### config.mk
export PLATFORM = asap7
export DESIGN_NAME = ps2_host_tx_flat
export DESIGN_NICKNAME = d
export VERILOG_FILES = /design/src/rtl/ps2_host_tx_if.sv /design/src/rtl/ps2_host_tx.sv /design/src/flat_wrapper.sv
export SDC_FILE = /design/constraint.sdc
export NUM_CORES = 1
export LEC_CHECK = 0
export BUFFER_PORTS_ARGS = -buffer_cell BUFx2_ASAP7_75t_R
export CORE_ASPECT_RATIO = 1.25
export CORE_MARGIN = 1
export CORE_UTILIZATION = 30
export CORNER = BC
export CTS_CLUSTER_SIZE = 40
export DETAILED_ROUTE_END_ITERATION = 8
export SLEW_MARGIN = 10
export SYNTH_ARGS = -nofsm -noshare
export SYNTH_HDL_FRONTEND = slang
export SYNTH_SLANG_ARGS = --single-unit
### constraint.sdc
# times in ps, capacitances in fF
create_clock -name clk -period 240 [get_ports clk]
set_input_delay 24 -clock clk [delete_from_list [all_inputs] [get_ports clk]]
set_output_delay 24 -clock clk [all_outputs]
set_load 0.5 [all_outputs]
### src/rtl/ps2_host_tx_if.sv
// rtl/ps2_host_tx_if.sv - command byte handshake between a requester and the PS/2 host transmitter
//
// Purpose: groups the valid/ready request that carries one command byte
// to the PS/2 host transmitter.
// Signals:
//   tx_data   8  command byte, sampled on accept
//   tx_valid  1  request from the master
//   tx_ready  1  transmitter idle and able to accept
// Modports: master drives data/valid, slave (the transmitter) drives ready.

interface ps2_host_tx_if;
  logic [7:0] tx_data;
  logic       tx_valid;
  logic       tx_ready;

  modport master (
    output tx_data,
    output tx_valid,
    input  tx_ready
  );

  modport slave (
    input  tx_data,
    input  tx_valid,
    output tx_ready
  );
endinterface

### src/rtl/ps2_host_tx.sv
// rtl/ps2_host_tx.sv - host-to-device PS/2 command byte transmitter
//
// Purpose: sends one command byte to a PS/2 device over the shared open-drain
// ps2clk/ps2dat lines using active-high pull-low enables, and tells the
// neighbouring scancode receiver to ignore the lines while a frame is sent.
// Ports:
//   clk           system clock
//   rst_n         asynchronous active-low reset
//   tx_if         slave side of the command handshake (tx_data/tx_valid/tx_ready)
//   i_ps2clk_in   PS/2 clock pin level (asynchronous)
//   i_ps2dat_in   PS/2 data pin level (asynchronous)
//   o_ps2clk_oe   1 = pull ps2clk low
//   o_ps2dat_oe   1 = pull ps2dat low
//   o_rx_inhibit  1 while a frame is in progress
//   o_done        one-cycle pulse when a frame finishes; o_ack_err valid with it
//   o_ack_err     1 = device did not acknowledge the last frame
//   o_timeout     one-cycle pulse when a frame is aborted by timeout

module ps2_host_tx #(
  parameter int INHIBIT_CYCLES = 5000,
  parameter int TIMEOUT_CYCLES = 750000
) (
  input  logic          clk,
  input  logic          rst_n,
  ps2_host_tx_if.slave  tx_if,
  input  logic          i_ps2clk_in,
  input  logic          i_ps2dat_in,
  output logic          o_ps2clk_oe,
  output logic          o_ps2dat_oe,
  output logic          o_rx_inhibit,
  output logic          o_done,
  output logic          o_ack_err,
  output logic          o_timeout
);

  localparam int CNT_MAX = (INHIBIT_CYCLES > TIMEOUT_CYCLES) ? INHIBIT_CYCLES : TIMEOUT_CYCLES;
  localparam int CNT_W   = $clog2(CNT_MAX + 1);

  localparam logic [CNT_W-1:0] CNT_ONE  = CNT_W'(1);
  localparam logic [CNT_W-1:0] INH_PRE  = CNT_W'(INHIBIT_CYCLES - 2);
  localparam logic [CNT_W-1:0] INH_LAST = CNT_W'(INHIBIT_CYCLES - 1);
  localparam logic [CNT_W-1:0] TO_LAST  = CNT_W'(TIMEOUT_CYCLES - 1);

  typedef enum logic [1:0] {
    S_IDLE     = 2'd0,
    S_INHIBIT  = 2'd1,
    S_REQ      = 2'd2,
    S_WAITIDLE = 2'd3
  } state_t;

  state_t           r_state;
  state_t           w_state_nxt;
  logic [CNT_W-1:0] r_cnt;
  logic [CNT_W-1:0] w_cnt_nxt;
  logic [3:0]       r_bitcnt;
  logic [3:0]       w_bitcnt_nxt;
  logic [9:0]       r_frame;
  logic [9:0]       w_frame_nxt;
  logic             r_clk_oe;
  logic             w_clk_oe_nxt;
  logic             r_dat_oe;
  logic             w_dat_oe_nxt;
  logic             r_done;
  logic             w_done_nxt;
  logic             r_ack_err;
  logic             w_ack_err_nxt;
  logic             r_timeout;
  logic             w_timeout_nxt;

  // Pin synchronisers; reset to 1 (idle line level) so reset release never looks like a fall.
  logic r_clk_s1;
  logic r_clk_s2;
  logic r_clk_prev;
  logic r_dat_s1;
  logic r_dat_s2;
  logic w_fall;

  always_ff @(posedge clk or negedge rst_n) begin
    if (!rst_n) begin
      r_clk_s1   <= 1'b1;
      r_clk_s2   <= 1'b1;
      r_clk_prev <= 1'b1;
      r_dat_s1   <= 1'b1;
      r_dat_s2   <= 1'b1;
    end else begin
      r_clk_s1   <= i_ps2clk_in;
      r_clk_s2   <= r_clk_s1;
      r_clk_prev <= r_clk_s2;
      r_dat_s1   <= i_ps2dat_in;
      r_dat_s2   <= r_dat_s1;
    end
  end

  assign w_fall = r_clk_prev & ~r_clk_s2;

  always_ff @(posedge clk or negedge rst_n) begin
    if (!rst_n) begin
      r_state   <= S_IDLE;
      r_cnt     <= '0;
      r_bitcnt  <= '0;
      r_frame   <= '0;
      r_clk_oe  <= 1'b0;
      r_dat_oe  <= 1'b0;
      r_done    <= 1'b0;
      r_ack_err <= 1'b0;
      r_timeout <= 1'b0;
    end else begin
      r_state   <= w_state_nxt;
      r_cnt     <= w_cnt_nxt;
      r_bitcnt  <= w_bitcnt_nxt;
      r_frame   <= w_frame_nxt;
      r_clk_oe  <= w_clk_oe_nxt;
      r_dat_oe  <= w_dat_oe_nxt;
      r_done    <= w_done_nxt;
      r_ack_err <= w_ack_err_nxt;
      r_timeout <= w_timeout_nxt;
    end
  end

  always_comb begin
    w_state_nxt   = r_state;
    w_cnt_nxt     = r_cnt;
    w_bitcnt_nxt  = r_bitcnt;
    w_frame_nxt   = r_frame;
    w_clk_oe_nxt  = r_clk_oe;
    w_dat_oe_nxt  = r_dat_oe;
    w_done_nxt    = 1'b0;
    w_ack_err_nxt = r_ack_err;
    w_timeout_nxt = 1'b0;

    case (r_state)
      S_IDLE: begin
        w_clk_oe_nxt = 1'b0;
        w_dat_oe_nxt = 1'b0;
        if (tx_if.tx_valid) begin
          // Frame bits in send order from bit 0: data LSB first, odd parity, stop.
          w_frame_nxt  = {1'b1, ~^tx_if.tx_data, tx_if.tx_data};
          w_bitcnt_nxt = '0;
          w_cnt_nxt    = '0;
          w_clk_oe_nxt = 1'b1;
          w_state_nxt  = S_INHIBIT;
        end
      end

      S_INHIBIT: begin
        w_cnt_nxt = r_cnt + CNT_ONE;
        // Data goes low one cycle before the clock is released so the device
        // sees the request-to-send condition as soon as the clock rises.
        if (r_cnt == INH_PRE) begin
          w_dat_oe_nxt = 1'b1;
        end
        if (r_cnt == INH_LAST) begin
          w_clk_oe_nxt = 1'b0;
          w_cnt_nxt    = '0;
          w_state_nxt  = S_REQ;
        end
      end

      S_REQ: begin
        if (r_cnt == TO_LAST) begin
          w_clk_oe_nxt  = 1'b0;
          w_dat_oe_nxt  = 1'b0;
          w_timeout_nxt = 1'b1;
          w_state_nxt   = S_IDLE;
        end else begin
          w_cnt_nxt = r_cnt + CNT_ONE;
          if (w_fall) begin
            w_bitcnt_nxt = (r_bitcnt == 4'd11) ? r_bitcnt : r_bitcnt + 4'd1;
            if (r_bitcnt == 4'd10) begin
              // 11th fall: the device drives the ACK bit.
              w_ack_err_nxt = r_dat_s2;
              w_dat_oe_nxt  = 1'b0;
              w_state_nxt   = S_WAITIDLE;
            end else begin
              w_dat_oe_nxt = ~r_frame[0];
              w_frame_nxt  = {1'b0, r_frame[9:1]};
            end
          end
        end
      end

      S_WAITIDLE: begin
        w_clk_oe_nxt = 1'b0;
        w_dat_oe_nxt = 1'b0;
        if (r_cnt == TO_LAST) begin
          w_timeout_nxt = 1'b1;
          w_state_nxt   = S_IDLE;
        end else begin
          w_cnt_nxt = r_cnt + CNT_ONE;
          if (r_clk_s2 && r_dat_s2) begin
            w_done_nxt  = 1'b1;
            w_state_nxt = S_IDLE;
          end
        end
      end

      default: begin
        w_clk_oe_nxt = 1'b0;
        w_dat_oe_nxt = 1'b0;
        w_state_nxt  = S_IDLE;
      end
    endcase
  end

  assign tx_if.tx_ready = (r_state == S_IDLE);
  assign o_rx_inhibit   = (r_state != S_IDLE);
  assign o_ps2clk_oe    = r_clk_oe;
  assign o_ps2dat_oe    = r_dat_oe;
  assign o_done         = r_done;
  assign o_ack_err      = r_ack_err;
  assign o_timeout      = r_timeout;

endmodule

### src/flat_wrapper.sv
// flat-port wrapper written by rule: the top's interface ports become plain ports
module ps2_host_tx_flat 
#(
  parameter int INHIBIT_CYCLES = 5000,
  parameter int TIMEOUT_CYCLES = 750000
)
  (clk, rst_n, i_ps2clk_in, i_ps2dat_in, o_ps2clk_oe, o_ps2dat_oe, o_rx_inhibit, o_done, o_ack_err, o_timeout, tx_if_tx_data, tx_if_tx_valid, tx_if_tx_ready);
  ps2_host_tx_if tx_if_i ();
  input  logic clk;
  input  logic rst_n;
  input  logic i_ps2clk_in;
  input  logic i_ps2dat_in;
  output logic o_ps2clk_oe;
  output logic o_ps2dat_oe;
  output logic o_rx_inhibit;
  output logic o_done;
  output logic o_ack_err;
  output logic o_timeout;
  input wire logic [$bits(tx_if_i.tx_data)-1:0] tx_if_tx_data;
  input wire logic [$bits(tx_if_i.tx_valid)-1:0] tx_if_tx_valid;
  output wire logic [$bits(tx_if_i.tx_ready)-1:0] tx_if_tx_ready;
  assign tx_if_i.tx_data = tx_if_tx_data;
  assign tx_if_i.tx_valid = tx_if_tx_valid;
  assign tx_if_tx_ready = tx_if_i.tx_ready;
  ps2_host_tx #(.INHIBIT_CYCLES(INHIBIT_CYCLES), .TIMEOUT_CYCLES(TIMEOUT_CYCLES)) u_core (.clk(clk), .rst_n(rst_n), .tx_if(tx_if_i), .i_ps2clk_in(i_ps2clk_in), .i_ps2dat_in(i_ps2dat_in), .o_ps2clk_oe(o_ps2clk_oe), .o_ps2dat_oe(o_ps2dat_oe), .o_rx_inhibit(o_rx_inhibit), .o_done(o_done), .o_ack_err(o_ack_err), .o_timeout(o_timeout));
endmodule
Yosys cells after proc, flatten, opt, wreduce, memory -nomap -nowiden
Cells that the tools add are included.

word-level totals
  bits in latches = 0
  logic and storage cells = 90
  input bits = 13
  memories = 0
  output and inout bits = 7
  register bits = 46
  memory bits (writable) = 0
  memory bits (read-only) = 0

cells by class
  bitwise logic cells = 4
  $add $sub $neg = 2
  equal/unequal tests = 20
  shifts and indexed selects = 0
  muxes and demuxes = 36
  $mul = 0
  div/mod/pow operators = 0
  reductions and logical operators = 14
  $lt $le $gt $ge = 0

operators with widths
  kind                     number
  $mux W20                 3
  $pmux W20 S3             1
  $eq A20 B13 Y1 const B   2
  $mux W10                 4
  $add A20 B1 Y20 const B  1
  $eq A20 B20 Y1 const B   1
  $pmux W10 S2             1
  $mux W4                  4
  $reduce_and A5 Y1        3
  $mux W2                  7
  $mux W1                  12
  $ne A2 B2 Y1 const B     5
  $ne A3 B1 Y1 const B     3
  $eq A4 B4 Y1 const B     2
  $ne A2 B1 Y1 const B     4
  $pmux W2 S4              1
  $pmux W4 S2              1
  $reduce_xnor A8 Y1       1
  $reduce_and A2 Y1        3
  $add A4 B1 Y4 const B    1
  $eq A2 B2 Y1 const B     2
  $pmux W1 S4              1
  $reduce_and A4 Y1        1
  $reduce_bool A2 Y1       2
  other kinds (7)          10

Depth between registers and ports, before layout
Gate-level depths: netlist of the first run.

  word-level depth = 5
  mapped depth = 8
  depth with buffers taken out = 6

Worst setup path before layout of the first run
Ideal clock, no wire load.

  path kind = register to register
  start = reg u_core.r_cnt[4]
  end = reg u_core.r_cnt[16]
  buffers on the path = 0
  stages on the path, launching flop included = 7
  required time = 225.2 ps
  setup time = 14.8 ps
  period minus slack after synthesis = 231.8 ps
  data arrival time = 217.0 ps
  path slack = 8.2 ps
  cell sequence = DFFASRHQNx1 > OR4x1 > OR4x1 > OR4x2 > OR4x1 > NAND2x1 > AND3x2

on the way
  longest elaborated chain between the ends = 3
  elaborated cells between the ends (all ways) = 8
  those cells by class = add/sub: 1; eq/ne: 3; mux: 3; reduce/logical: 1

RTL lines
  element                                            RTL line                                                    source
  start, declared                                    ps2_host_tx.sv:53                                           logic [CNT_W-1:0] r_cnt;
  start signal, assigned                             ps2_host_tx.sv:109                                          r_cnt <= w_cnt_nxt;
  $add A20 B1 Y20, or another cell as far along      ps2_host_tx.sv:146, ps2_host_tx.sv:166, ps2_host_tx.sv:189
  $mux W20, or another cell as far along             ps2_host_tx.sv:152                                          if (r_cnt == INH_LAST) begin
  $pmux W20 S3 or $reduce_and A2 Y1 (tied branches)  -

Parallel ways exist; a longest one is shown, timed or not. The select of a mux whose other input is x is not followed.
A chain may end at the register's enable or synchronous reset.

Worst setup path in the final report of the first run
  start = reg u_core.r_cnt[6]
  end = reg u_core.r_cnt[16]

Same word-level chain as after synthesis.

==> flow_metrics.py, run 1 <==
metrics = {
    "pwr": {
        "p_clk_share_pct": 24.8,
        "ir_drop_mv": 5.20,
        "power.internal_mw": 0.529,
        "p_leak_nw": 23.3,
        "comb_power_share_pct": 29.3,
        "powerDensity_mw_per_mm2": 17100,
        "p_switching_mw": 0.250,
        "p_sw_share_pct": 32.1,
        "seqPwrFrac_pct": 45.9,
    },
    "floorplan": {
        "io-pin-count": 20,
        "die_area_um2": 174,
        "fp.dieW_um": 12.0,
        "core_area_um2": 121,
        "die_y_um": 14.5,
        "initial_core_util_pct": 31.0,
        "rows": 45,
    },
    "routing": {
        "dr.pass1.iters": 2,
        "routed-via-count": 2470,
        "drc_errors": 0,
        "via_per_inst": 5.78,
        "first_iter_violations": 31,
        "wl_per_cell_um": 1.55,
        "routed_wl_um": 663,
        "ant_nets": 0,
    },
    "logic_synthesis": {
        "synthFlopType": "DFFASRHQNx1",
        "syn_area_um2": 37.5,
        "ys_seq_elements": 46,
        "synth_area_per_cell_um2": 0.150,
        "synthDistinctLibCells": 36,
        "ys_seq_area_share_pct": 46.5,
        "async_reset_ff_share_pct": 100,
        "yosys_warnings": 1,
        "synthesis.instances": 250,
    },
    "timing": {
        "hold_viol": 0,
        "fin_crit_sh_pct": 96.7,
        "slew_viol_final": 0,
        "skew_ps": 2.82,
        "max_clock_freq_mhz": 4310,
        "setup_tns_ps": 0,
        "setup_viol": 0,
        "period_minus_slack_ps": 232,
        "tightest_slew_ps": 112,
        "slew_headroom_pct": 64.9,
        "grt_setup_unrepaired": "no",
    },
    "worst_hold_path": {
        "min_path_cells": 3,
        "worstHoldPathType": "in -> reg",
        "hp-start": "i_ps2clk_in",
        "whs_endpoint": "u_core.r_clk_s1",
    },
    "placed_design": {
        "dpl.hpwl_um": 506,
        "dpl_cell_area_um2": 44.2,
        "port_buffers": 19,
        "gp_congestion": 0.497,
    },
    "cts": {
        "cts_resized": 0,
        "cts.clk_slew.worst_paths_ps": 19,
        "htreeDepth": 2,
        "clkLatencyLatePin_ps": 43,
        "cts_sinks": 46,
        "cts_buffers": 5,
        "post-cts-setup-buffers": 0,
        "cts_tree": "built",
        "root_buffer": "BUFx4",
        "cts_buffer_depth": 2,
    },
    "layout": {
        "antenna-diode-count": 0,
        "drive_above_1_share_pct": 31.2,
        "layout.nets": 349,
        "fin_area_um2": 45.6,
        "fillCellCount": 601,
        "area_delta_synth_final_pct": 21.7,
        "final_cell_mix": "DFFASRHQNx1 (46), TIEHIx1 (46), BUFx2 (26), INVx1 (25), NAND2x1 (24)",
    },
    "global_routing": {
        "grt_pass1_vias": 2449,
        "grt_usage_pct": 4.89,
        "overflow": 0,
        "grt_max_degree": 33,
        "grt_pass1_wl_um": 1130,
    },
    "critical_path": {
        "rr_startpoint": "u_core.r_cnt[6]",
        "rr_worst_depth": 6,
        "worstSetupStartpointType": "flip-flop",
        "reg2reg_to": "u_core.r_cnt[16]",
        "critPathArrivalTime_ps": 262,
        "required_ps": 270,
        "critPathMaxFanout": 8,
        "critPathKind": "reg -> reg",
        "end_kind": "flip-flop",
        "rrSetupSlack_ps": 8,
    },
    "status": {
        "status": "finished, final reports clean",
    },
    "job": {
        "cap_viol_max_count": 0,
    },
}
[state kept, by name, summed over array words and instances (netlist names)]
register,count
u_core.r_cnt,20
u_core.o_timeout,1
u_core.r_bitcnt,4
u_core.r_dat_s2,1
u_core.r_state,2
u_core.o_done,1
u_core.o_ps2clk_oe,1
u_core.r_clk_s1,1
u_core.r_clk_prev,1
u_core.o_ps2dat_oe,1
u_core.r_dat_s1,1
u_core.r_clk_s2,1
u_core.o_ack_err,1
u_core.r_frame,10
[logic make-up after synthesis]
family,synth area share (%)
other cells,0.117
flops,46.5
compound gates,16.2
buf+inv,5.53
simple gates,26.8
xor+xnor,4.75
[metrics by stage]
| stage | hold slack [ps] | power (mW) | util [%] | cells | setup slack, ps |
|---|---|---|---|---|---|
| final | 2.45 | 0.779 | 37.8 | 427 | 8.01 |
| after global routing | 0.576 | 0.807 | 37.8 | 427 | 3.81 |
| after CTS | 0.450 | 0.783 | 37.7 | 426 | 8.85 |
| after detailed placement | 25.1 | 0.590 | 36.6 | 413 | 11.8 |
| after global placement | 25.2 | 0.588 | 36.6 | 413 | 15.1 |
| after floorplan | -1.79 | 0.539 | - | 295 | 8.24 |
[synthesized netlist by cell type (3+ instances only)]
library cell / count / area, um^2
OR4x2: 5 / 0.583
OAI21x1: 7 / 0.816
NAND2x1: 24 / 2.10
OA21x2: 5 / 0.510
OR4x1: 4 / 0.408
INVx1: 25 / 1.09
OR3x1: 11 / 0.962
AND3x1: 18 / 1.57
BUFx2: 5 / 0.365
OA211x2: 12 / 1.40
AOI21x1: 15 / 1.75
OR2x2: 5 / 0.437
NOR2x1: 9 / 0.787
DFFASRHQNx1: 46 / 17.4
BUFx3: 3 / 0.262
AO21x1: 9 / 0.787
AND4x1: 7 / 0.714
AND2x2: 7 / 0.612
XNOR2x2: 10 / 1.60
[critical path: stages (launching register included)]
cell and delay [ps]:
DFFASRHQNx1 52, OR4x1 29, OR4x1 29, OR4x2 42, OR4x1 35, NAND2x1 10, AND3x2 21
[area by class of cell]
cell class,count,area (um^2),area share (%)
Sequential cell,46,17.4,38.2
Multi-Input combinational cell,167,17.9,39.3
Tap cell,90,2.62,5.75
Clock buffer,8,0.991,2.17
Tie cell,46,2.01,4.41
Timing Repair Buffer,44,3.48,7.64
Inverter,26,1.15,2.52
[metal layers]
metal / vias up / routed length, um / GRT usage [%]
M6: 0 / 0 / 0
M7: - / 0 / 0
M2: 1398 / 266 / 10.4
M4: 11 / 32 / 1.35
M1: 983 / - / -
M5: 0 / 12 / 1.38
M3: 78 / 352 / 10.5
[worst max-delay path by stage]
stage	from	endpoint
2_1_floorplan	u_core.r_cnt[4]	u_core.r_cnt[16]
5_1_grt	u_core.r_cnt[6]	u_core.r_cnt[17]
4_1_cts	u_core.r_cnt[6]	u_core.r_cnt[16]
3_5_place_dp	u_core.r_cnt[6]	u_core.r_cnt[16]
3_3_place_gp	u_core.r_cnt[6]	u_core.r_cnt[16]
6_report	u_core.r_cnt[6]	u_core.r_cnt[16]
[power by group through the flow]
stage / clock network, mW / logic, mW / registers (mW)
after floorplan: 0 / 0.184 / 0.355
after global placement: 0 / 0.224 / 0.365
after detailed placement: 0 / 0.226 / 0.364
after CTS: 0.197 / 0.228 / 0.358
after global routing: 0.206 / 0.239 / 0.362
final: 0.193 / 0.228 / 0.358
[what timing repair did]
action                                 4_1_cts  5_1_grt
setup endpoints to repair                    0        0
hold buffers                                 5        1
endpoints found under the hold margin       11        1
(Power assumes the default switching activity.)
==> inputs of run 2 (changes only) <==
--- a/config.mk
+++ b/config.mk
@@ -5,6 +5,7 @@
 export SDC_FILE = /design/constraint.sdc
 export NUM_CORES = 1
 export LEC_CHECK = 0
+export ABC_AREA = 1
 export BUFFER_PORTS_ARGS = -buffer_cell BUFx2_ASAP7_75t_R
 export CORE_ASPECT_RATIO = 1.25
 export CORE_MARGIN = 1
==> run 2 against run 1 <==
Effect of this change: critical path type unchanged; design area grew 27%; setup slack improved by 5.2 ps; total power increased by 94%; combinational power grew to 3.8 times the previous value.
==> flow_metrics.py, run 2 <==
metrics = {
    "global_routing": {
        "overflow": 0,
        "grt_usage_pct": 5.20,
        "grt_max_degree": 47,
        "grt_pass1_wl_um": 1490,
        "grt_pass1_vias": 3227,
    },
    "cts": {
        "root_buffer": "BUFx4",
        "cts_tree": "built",
        "cts_buffer_depth": 2,
        "clkLatencyLatePin_ps": 44,
        "cts_resized": 0,
        "cts_sinks": 46,
        "cts_buffers": 5,
        "htreeDepth": 2,
        "cts.clk_slew.worst_paths_ps": 22,
    },
    "pwr": {
        "ir_drop_mv": 4.51,
        "powerDensity_mw_per_mm2": 26100,
        "p_leak_nw": 29.8,
    },
    "timing": {
        "grt_setup_unrepaired": "no",
        "hold_viol": 0,
        "setup_tns_ps": 0,
        "setup_viol": 0,
        "slew_headroom_pct": 50.0,
        "skew_ps": 3.56,
        "tightest_slew_ps": 160,
        "slew_viol_final": 0,
        "fin_crit_sh_pct": 94.5,
        "period_minus_slack_ps": 227,
        "max_clock_freq_mhz": 4410,
    },
    "routing": {
        "routed-via-count": 3233,
        "first_iter_violations": 28,
        "routed_wl_um": 880,
        "wirelength_m2_um": 336,
        "via_per_inst": 5.77,
        "wl_m3_um": 476,
        "wl_m4_um": 50,
        "dr.pass1.iters": 4,
        "drc_errors": 0,
        "wl_per_cell_um": 1.57,
        "ant_nets": 0,
        "routed.top_layer": "M5",
    },
    "status": {
        "status": "finished, final reports clean",
    },
    "worst_hold_path": {
        "worstHoldPathType": "in -> async",
    },
    "floorplan": {
        "initial_core_util_pct": 30.5,
        "die_y_um": 16.5,
        "rows": 53,
        "die_area_um2": 224,
        "io-pin-count": 20,
        "core_area_um2": 165,
        "fp.dieW_um": 13.6,
    },
    "logic_synthesis": {
        "yosys.area.top_type": "DFFASRHQNx1",
        "ys_seq_area_share_pct": 34.6,
        "synth_area_per_cell_um2": 0.135,
        "async_reset_ff_share_pct": 100,
        "synthDistinctLibCells": 34,
        "synthFlopType": "DFFASRHQNx1",
        "yosys_warnings": 1,
        "synth_most_common_cell": "INVx1",
        "ys_seq_elements": 46,
        "synth_commonest_cells": "INVx1 (52), DFFASRHQNx1 (46), NOR2x1 (44)",
        "synth.area.top_cells": "DFFASRHQNx1 (35%), NOR2x1 (7.6%), OAI21x1 (6.7%)",
        "synthesis.instances": 373,
        "synth_top_area_share_pct": 34.6,
        "syn_area_um2": 50.4,
    },
    "critical_path": {
        "required_ps": 271,
        "slowest_delay_ps": 52,
        "cp_num_buf_inv": 1,
        "worstSetupStartpointType": "flip-flop",
        "startpoint": "u_core.r_cnt[9]",
        "critPathKind": "reg -> reg",
        "rr_worst_depth": 9,
        "path_cells": "INVx1, NOR2x1, NAND2x1, NOR3x2, AOI21x1, NAND2x1, NAND2x2, NAND3x1, NAND2x2",
        "crit_family": "simple AND/OR/NAND/NOR gates",
        "end_kind": "flip-flop",
        "critPathMaxFanout": 13,
        "path_depth": 9,
        "cp_slowest_cell": "DFFASRHQNx1",
        "rr_startpoint": "u_core.r_cnt[9]",
        "critPathArrivalTime_ps": 258,
    },
    "layout": {
        "drive_above_1_share_pct": 26.7,
        "final_cell_mix": "INVx1 (52), DFFASRHQNx1 (46), TIEHIx1 (46), NOR2x1 (44), NAND2x1 (35)",
        "fillCellCount": 817,
        "area_delta_synth_final_pct": 14.9,
        "layout_commonest_cell": "INVx1",
        "layout.nets": 466,
        "antenna-diode-count": 0,
        "top_regs": "u_core.r_cnt: 20 flops, u_core.r_frame: 10 flops, u_core.r_bitcnt: 4 flops",
        "largest_reg_flops": 20,
        "final_core_util_pct": 35.0,
        "largest-register": "u_core.r_cnt",
    },
    "placed_design": {
        "port_buffers": 19,
        "dpl.hpwl_um": 666,
        "gp_congestion": 0.526,
    },
    "job": {
        "cap_viol_max_count": 0,
    },
}
## run 2: final timing paths
check	to	slack [ps]
hold reg to reg	u_core.r_clk_s2	30
setup reg to reg	u_core.r_frame[5]	13
min in group clk	u_core.r_clk_s1	12
hold / removal	u_core.o_ps2dat_oe	9
setup / recovery	u_core.r_frame[5]	13
max in group asynchronous	u_core.r_dat_s1	175
## run 2: per-stage QoR
| step | setup slack [ps] | cells | hold WS, ps | area, um^2 | power [mW] |
|---|---|---|---|---|---|
| floorplan | 17.3 | 418 | -1.79 | 52.3 | 1.24 |
| global placement | 18.0 | 546 | 25.1 | 56.5 | 1.33 |
| detailed placement | 17.3 | 546 | 25.2 | 56.5 | 1.33 |
| CTS | 14.3 | 560 | 10.1 | 57.9 | 1.52 |
| global route | 3.39 | 560 | 10.1 | 57.9 | 1.58 |
| finish | 13.2 | 560 | 8.60 | 57.9 | 1.51 |
## run 2: logic make-up after synthesis
group	count (synthesis)	synth area share, %
AND/OR/NAND/NOR	165	34.8
XOR/XNOR	18	5.73
AO/OA/AOI/OAI	72	15.8
flip-flops	46	34.6
other	1	0.0868
buffers and inverters	71	8.89
## run 2: routing by layer
| metal | vias up | GRT usage, % |
|---|---|---|
| M1 | 1297 | - |
| M2 | 1829 | 10.9 |
| M3 | 93 | 11.6 |
| M4 | 14 | 1.28 |
| M5 | 0 | 1.35 |
| M6 | 0 | 0 |
| M7 | - | 0 |
## run 2: where the power goes
group	leakage (nW)	total, mW	internal [mW]	switching, mW
combinational	24.0	0.875	0.361	0.515
clock	0.739	0.188	0.0841	0.104
sequential	5.01	0.448	0.363	0.0850
total	29.8	1.51	0.808	0.704
## run 2: worst register-to-register path, stage delays in order, from the launching register on
cell and delay [ps]:
DFFASRHQNx1 52, INVx1 18, NOR2x1 11, NAND2x1 16, NOR3x2 17, AOI21x1 19, NAND2x1 14, NAND2x2 35
NAND3x1 22, NAND2x2 10
## run 2: final cells by class
cell class,count,area [um^2],share of cell area (%)
Sequential cell,46,17.4,30.1
Inverter,59,2.80,4.84
Tap cell,106,3.09,5.34
Timing Repair Buffer,40,3.19,5.52
Clock buffer,6,0.744,1.28
Clock inverter,2,0.175,0.302
Multi-Input combinational cell,255,28.4,49.1
Tie cell,46,2.01,3.48
## run 2: timing repair
| item | 4_1_cts | 5_1_grt |
|---|---|---|
| setup buffers | 0 | 0 |
| endpoints found under the hold margin | 2 | 0 |
| hold buffers | 6 | 0 |
==> inputs of run 3 (changes only) <==
--- a/config.mk
+++ b/config.mk
@@ -6,13 +6,15 @@
 export NUM_CORES = 1
 export LEC_CHECK = 0
 export ABC_AREA = 1
-export BUFFER_PORTS_ARGS = -buffer_cell BUFx2_ASAP7_75t_R
+export BUFFER_PORTS_ARGS = -buffer_cell BUFx3_ASAP7_75t_R
 export CORE_ASPECT_RATIO = 1.25
 export CORE_MARGIN = 1
 export CORE_UTILIZATION = 30
 export CORNER = BC
 export CTS_CLUSTER_SIZE = 40
 export DETAILED_ROUTE_END_ITERATION = 8
+export GPL_TIMING_DRIVEN = 0
+export SETUP_SLACK_MARGIN = 5.0
 export SLEW_MARGIN = 10
 export SYNTH_ARGS = -nofsm -noshare
 export SYNTH_HDL_FRONTEND = slang
==> run 3 against run 2 <==
Effect of this change: non-clock buffer count up 7; critical path depth grew 1; sequential cell count did not move; combinational power up 6.9%; first-iteration DRC count grew 82%; hold slack worse by 4.3 ps; global-route usage up 0.25 points; clock power is 14% lower; largest cell class unchanged; largest power group unchanged; highest routed layer unchanged.
==> flow_metrics.py, run 3 (synthesized netlist as in run 2, its figures left out) <==
metrics = {
    "routing": {
        "first_iter_violations": 51,
        "ant_nets": 0,
        "wirelength_m2_um": 350,
        "routed_wl_um": 927,
        "wl_m3_um": 509,
        "via_per_inst": 5.77,
        "dr.pass1.iters": 3,
        "wl_per_cell_um": 1.63,
        "drc_errors": 0,
        "wl_m4_um": 45,
        "routed-via-count": 3270,
    },
    "floorplan": {
        "rows": 53,
        "initial_core_util_pct": 30.5,
        "die_y_um": 16.5,
        "core_area_um2": 165,
        "io-pin-count": 20,
        "die_area_um2": 224,
        "fp.dieW_um": 13.6,
    },
    "critical_path": {
        "critPathArrivalTime_ps": 259,
        "rr_worst_depth": 10,
        "reg2reg_to": "u_core.r_bitcnt[3]",
        "rr_startpoint": "u_core.r_cnt[5]",
        "critPathKind": "reg -> reg",
        "end_kind": "flip-flop",
        "rrSetupSlack_ps": 13,
        "required_ps": 272,
        "cp_slowest_cell": "DFFASRHQNx1",
        "crit_top_cell": "NAND2x2",
        "critPathMaxFanout": 10,
        "path_cells": "NOR2x2, AND2x4, NAND2x2, INVx4, AOI21x1, NAND2x1, NAND2x2, BUFx6f, NAND3x1, NAND2x2",
        "slowest_delay_ps": 62,
        "worstSetupStartpointType": "flip-flop",
    },
    "status": {
        "status": "finished, final reports clean",
    },
    "layout": {
        "drive_above_1_share_pct": 27.8,
        "layout.nets": 473,
        "final_cell_mix": "INVx1 (52), DFFASRHQNx1 (46), TIEHIx1 (46), NOR2x1 (44), NAND2x1 (35)",
        "largest_reg_flops": 20,
        "top_regs": "u_core.r_cnt: 20 flops, u_core.r_frame: 10 flops, u_core.r_bitcnt: 4 flops",
        "area_delta_synth_final_pct": 17.5,
        "final_core_util_pct": 35.8,
        "layout_commonest_cell": "INVx1",
        "antenna-diode-count": 0,
        "largest-register": "u_core.r_cnt",
    },
    "global_routing": {
        "grt_pass1_vias": 3261,
        "grt_pass1_wl_um": 1550,
        "grt_max_degree": 47,
        "overflow": 0,
        "grt_usage_pct": 5.44,
    },
    "timing": {
        "fin_crit_sh_pct": 94.5,
        "max_clock_freq_mhz": 4410,
        "slew_headroom_pct": 65.3,
        "fin_ws_ps": 13.1,
        "period_minus_slack_ps": 227,
        "slew_viol_final": 0,
        "skew_ps": 2.83,
        "setup_viol": 0,
        "grt_setup_unrepaired": "yes",
        "hold_viol": 0,
        "tightest_slew_ps": 111,
        "setup_tns_ps": 0,
    },
    "placed_design": {
        "dpl.hpwl_um": 687,
        "gp_congestion": 0.527,
        "dpl_worst_slack_ps": -6.46,
        "port_buffers": 19,
    },
    "cts": {
        "htreeDepth": 2,
        "cts_buffers": 5,
        "cts_tree": "built",
        "cts_sinks": 46,
        "root_buffer": "BUFx4",
        "cts_buffer_depth": 2,
        "clkLatencyLatePin_ps": 44,
        "cts.clk_slew.worst_paths_ps": 21,
    },
    "pwr": {
        "powerDensity_mw_per_mm2": 26000,
        "p_leak_nw": 31.7,
        "ir_drop_mv": 4.61,
    },
    "job": {
        "cap_viol_max_count": 0,
    },
    "worst_hold_path": {
        "worstHoldPathType": "in -> async",
    },
}
## run 3: critical path: cells and delay by family, from the launching register on
kind | cells | cell delay [ps]
buffers and inverters | 2 | 30
flip-flops | 1 | 62
AND/OR/NAND/NOR | 7 | 101
AO/OA/AOI/OAI | 1 | 16
## run 3: report_power, final
group          switching, mW  internal, mW
Combinational          0.537         0.399
Sequential            0.0791         0.363
Clock                  0.101        0.0605
## run 3: final cells by class
| cell class | instances | area (um^2) |
|---|---|---|
| Inverter | 59 | 2.81 |
| Timing Repair Buffer | 35 | 2.96 |
| Clock inverter | 2 | 0.160 |
| Tie cell | 46 | 2.01 |
| Tap cell | 106 | 3.09 |
| Fill cell | 788 | 106 |
| Clock buffer | 6 | 0.583 |
| Multi-Input combinational cell | 255 | 28.4 |
| Buffer | 12 | 1.69 |
| Sequential cell | 46 | 17.4 |
## run 3: metrics by stage
step	cells	hold WS, ps	total power [mW]	cell area [um^2]
6_report	567	4.34	1.54	59.2
5_1_grt	567	6.49	1.60	59.2
4_1_cts	567	7.08	1.54	59.1
3_5_place_dp	543	24.2	1.35	57.1
3_3_place_gp	543	24.2	1.34	57.1
2_1_floorplan	418	-1.79	1.24	52.3
## run 3: routing by layer
layer	vias up	track usage (%)	part of all wire, %
M4	14	1.26	4.9
M1	1311	-	-
M3	89	12.4	55
M6	0	0	0
M7	-	0	0
M2	1856	11.2	38
M5	0	1.42	2.3
## run 3: what timing repair did
action / in CTS / in global routing
pin swaps: 1 / 0
setup endpoints to repair: 17 / 19
hold endpoints to repair: 35 / 0
hold buffers: 7 / 0
setup buffers: 9 / 0
gates resized for setup: 0 / 2
## run 3: worst max-delay path by stage
stage                          to              start  cells past startpoint
2_1_floorplan  u_core.r_bitcnt[3]   u_core.r_cnt[14]                     10
3_3_place_gp   u_core.r_bitcnt[2]  u_core.r_state[0]                      9
3_5_place_dp   u_core.r_bitcnt[3]  u_core.r_state[0]                      9
4_1_cts          u_core.r_cnt[16]    u_core.r_cnt[8]                     10
5_1_grt          u_core.r_cnt[16]    u_core.r_cnt[8]                     10
6_report       u_core.r_bitcnt[3]    u_core.r_cnt[5]                     10
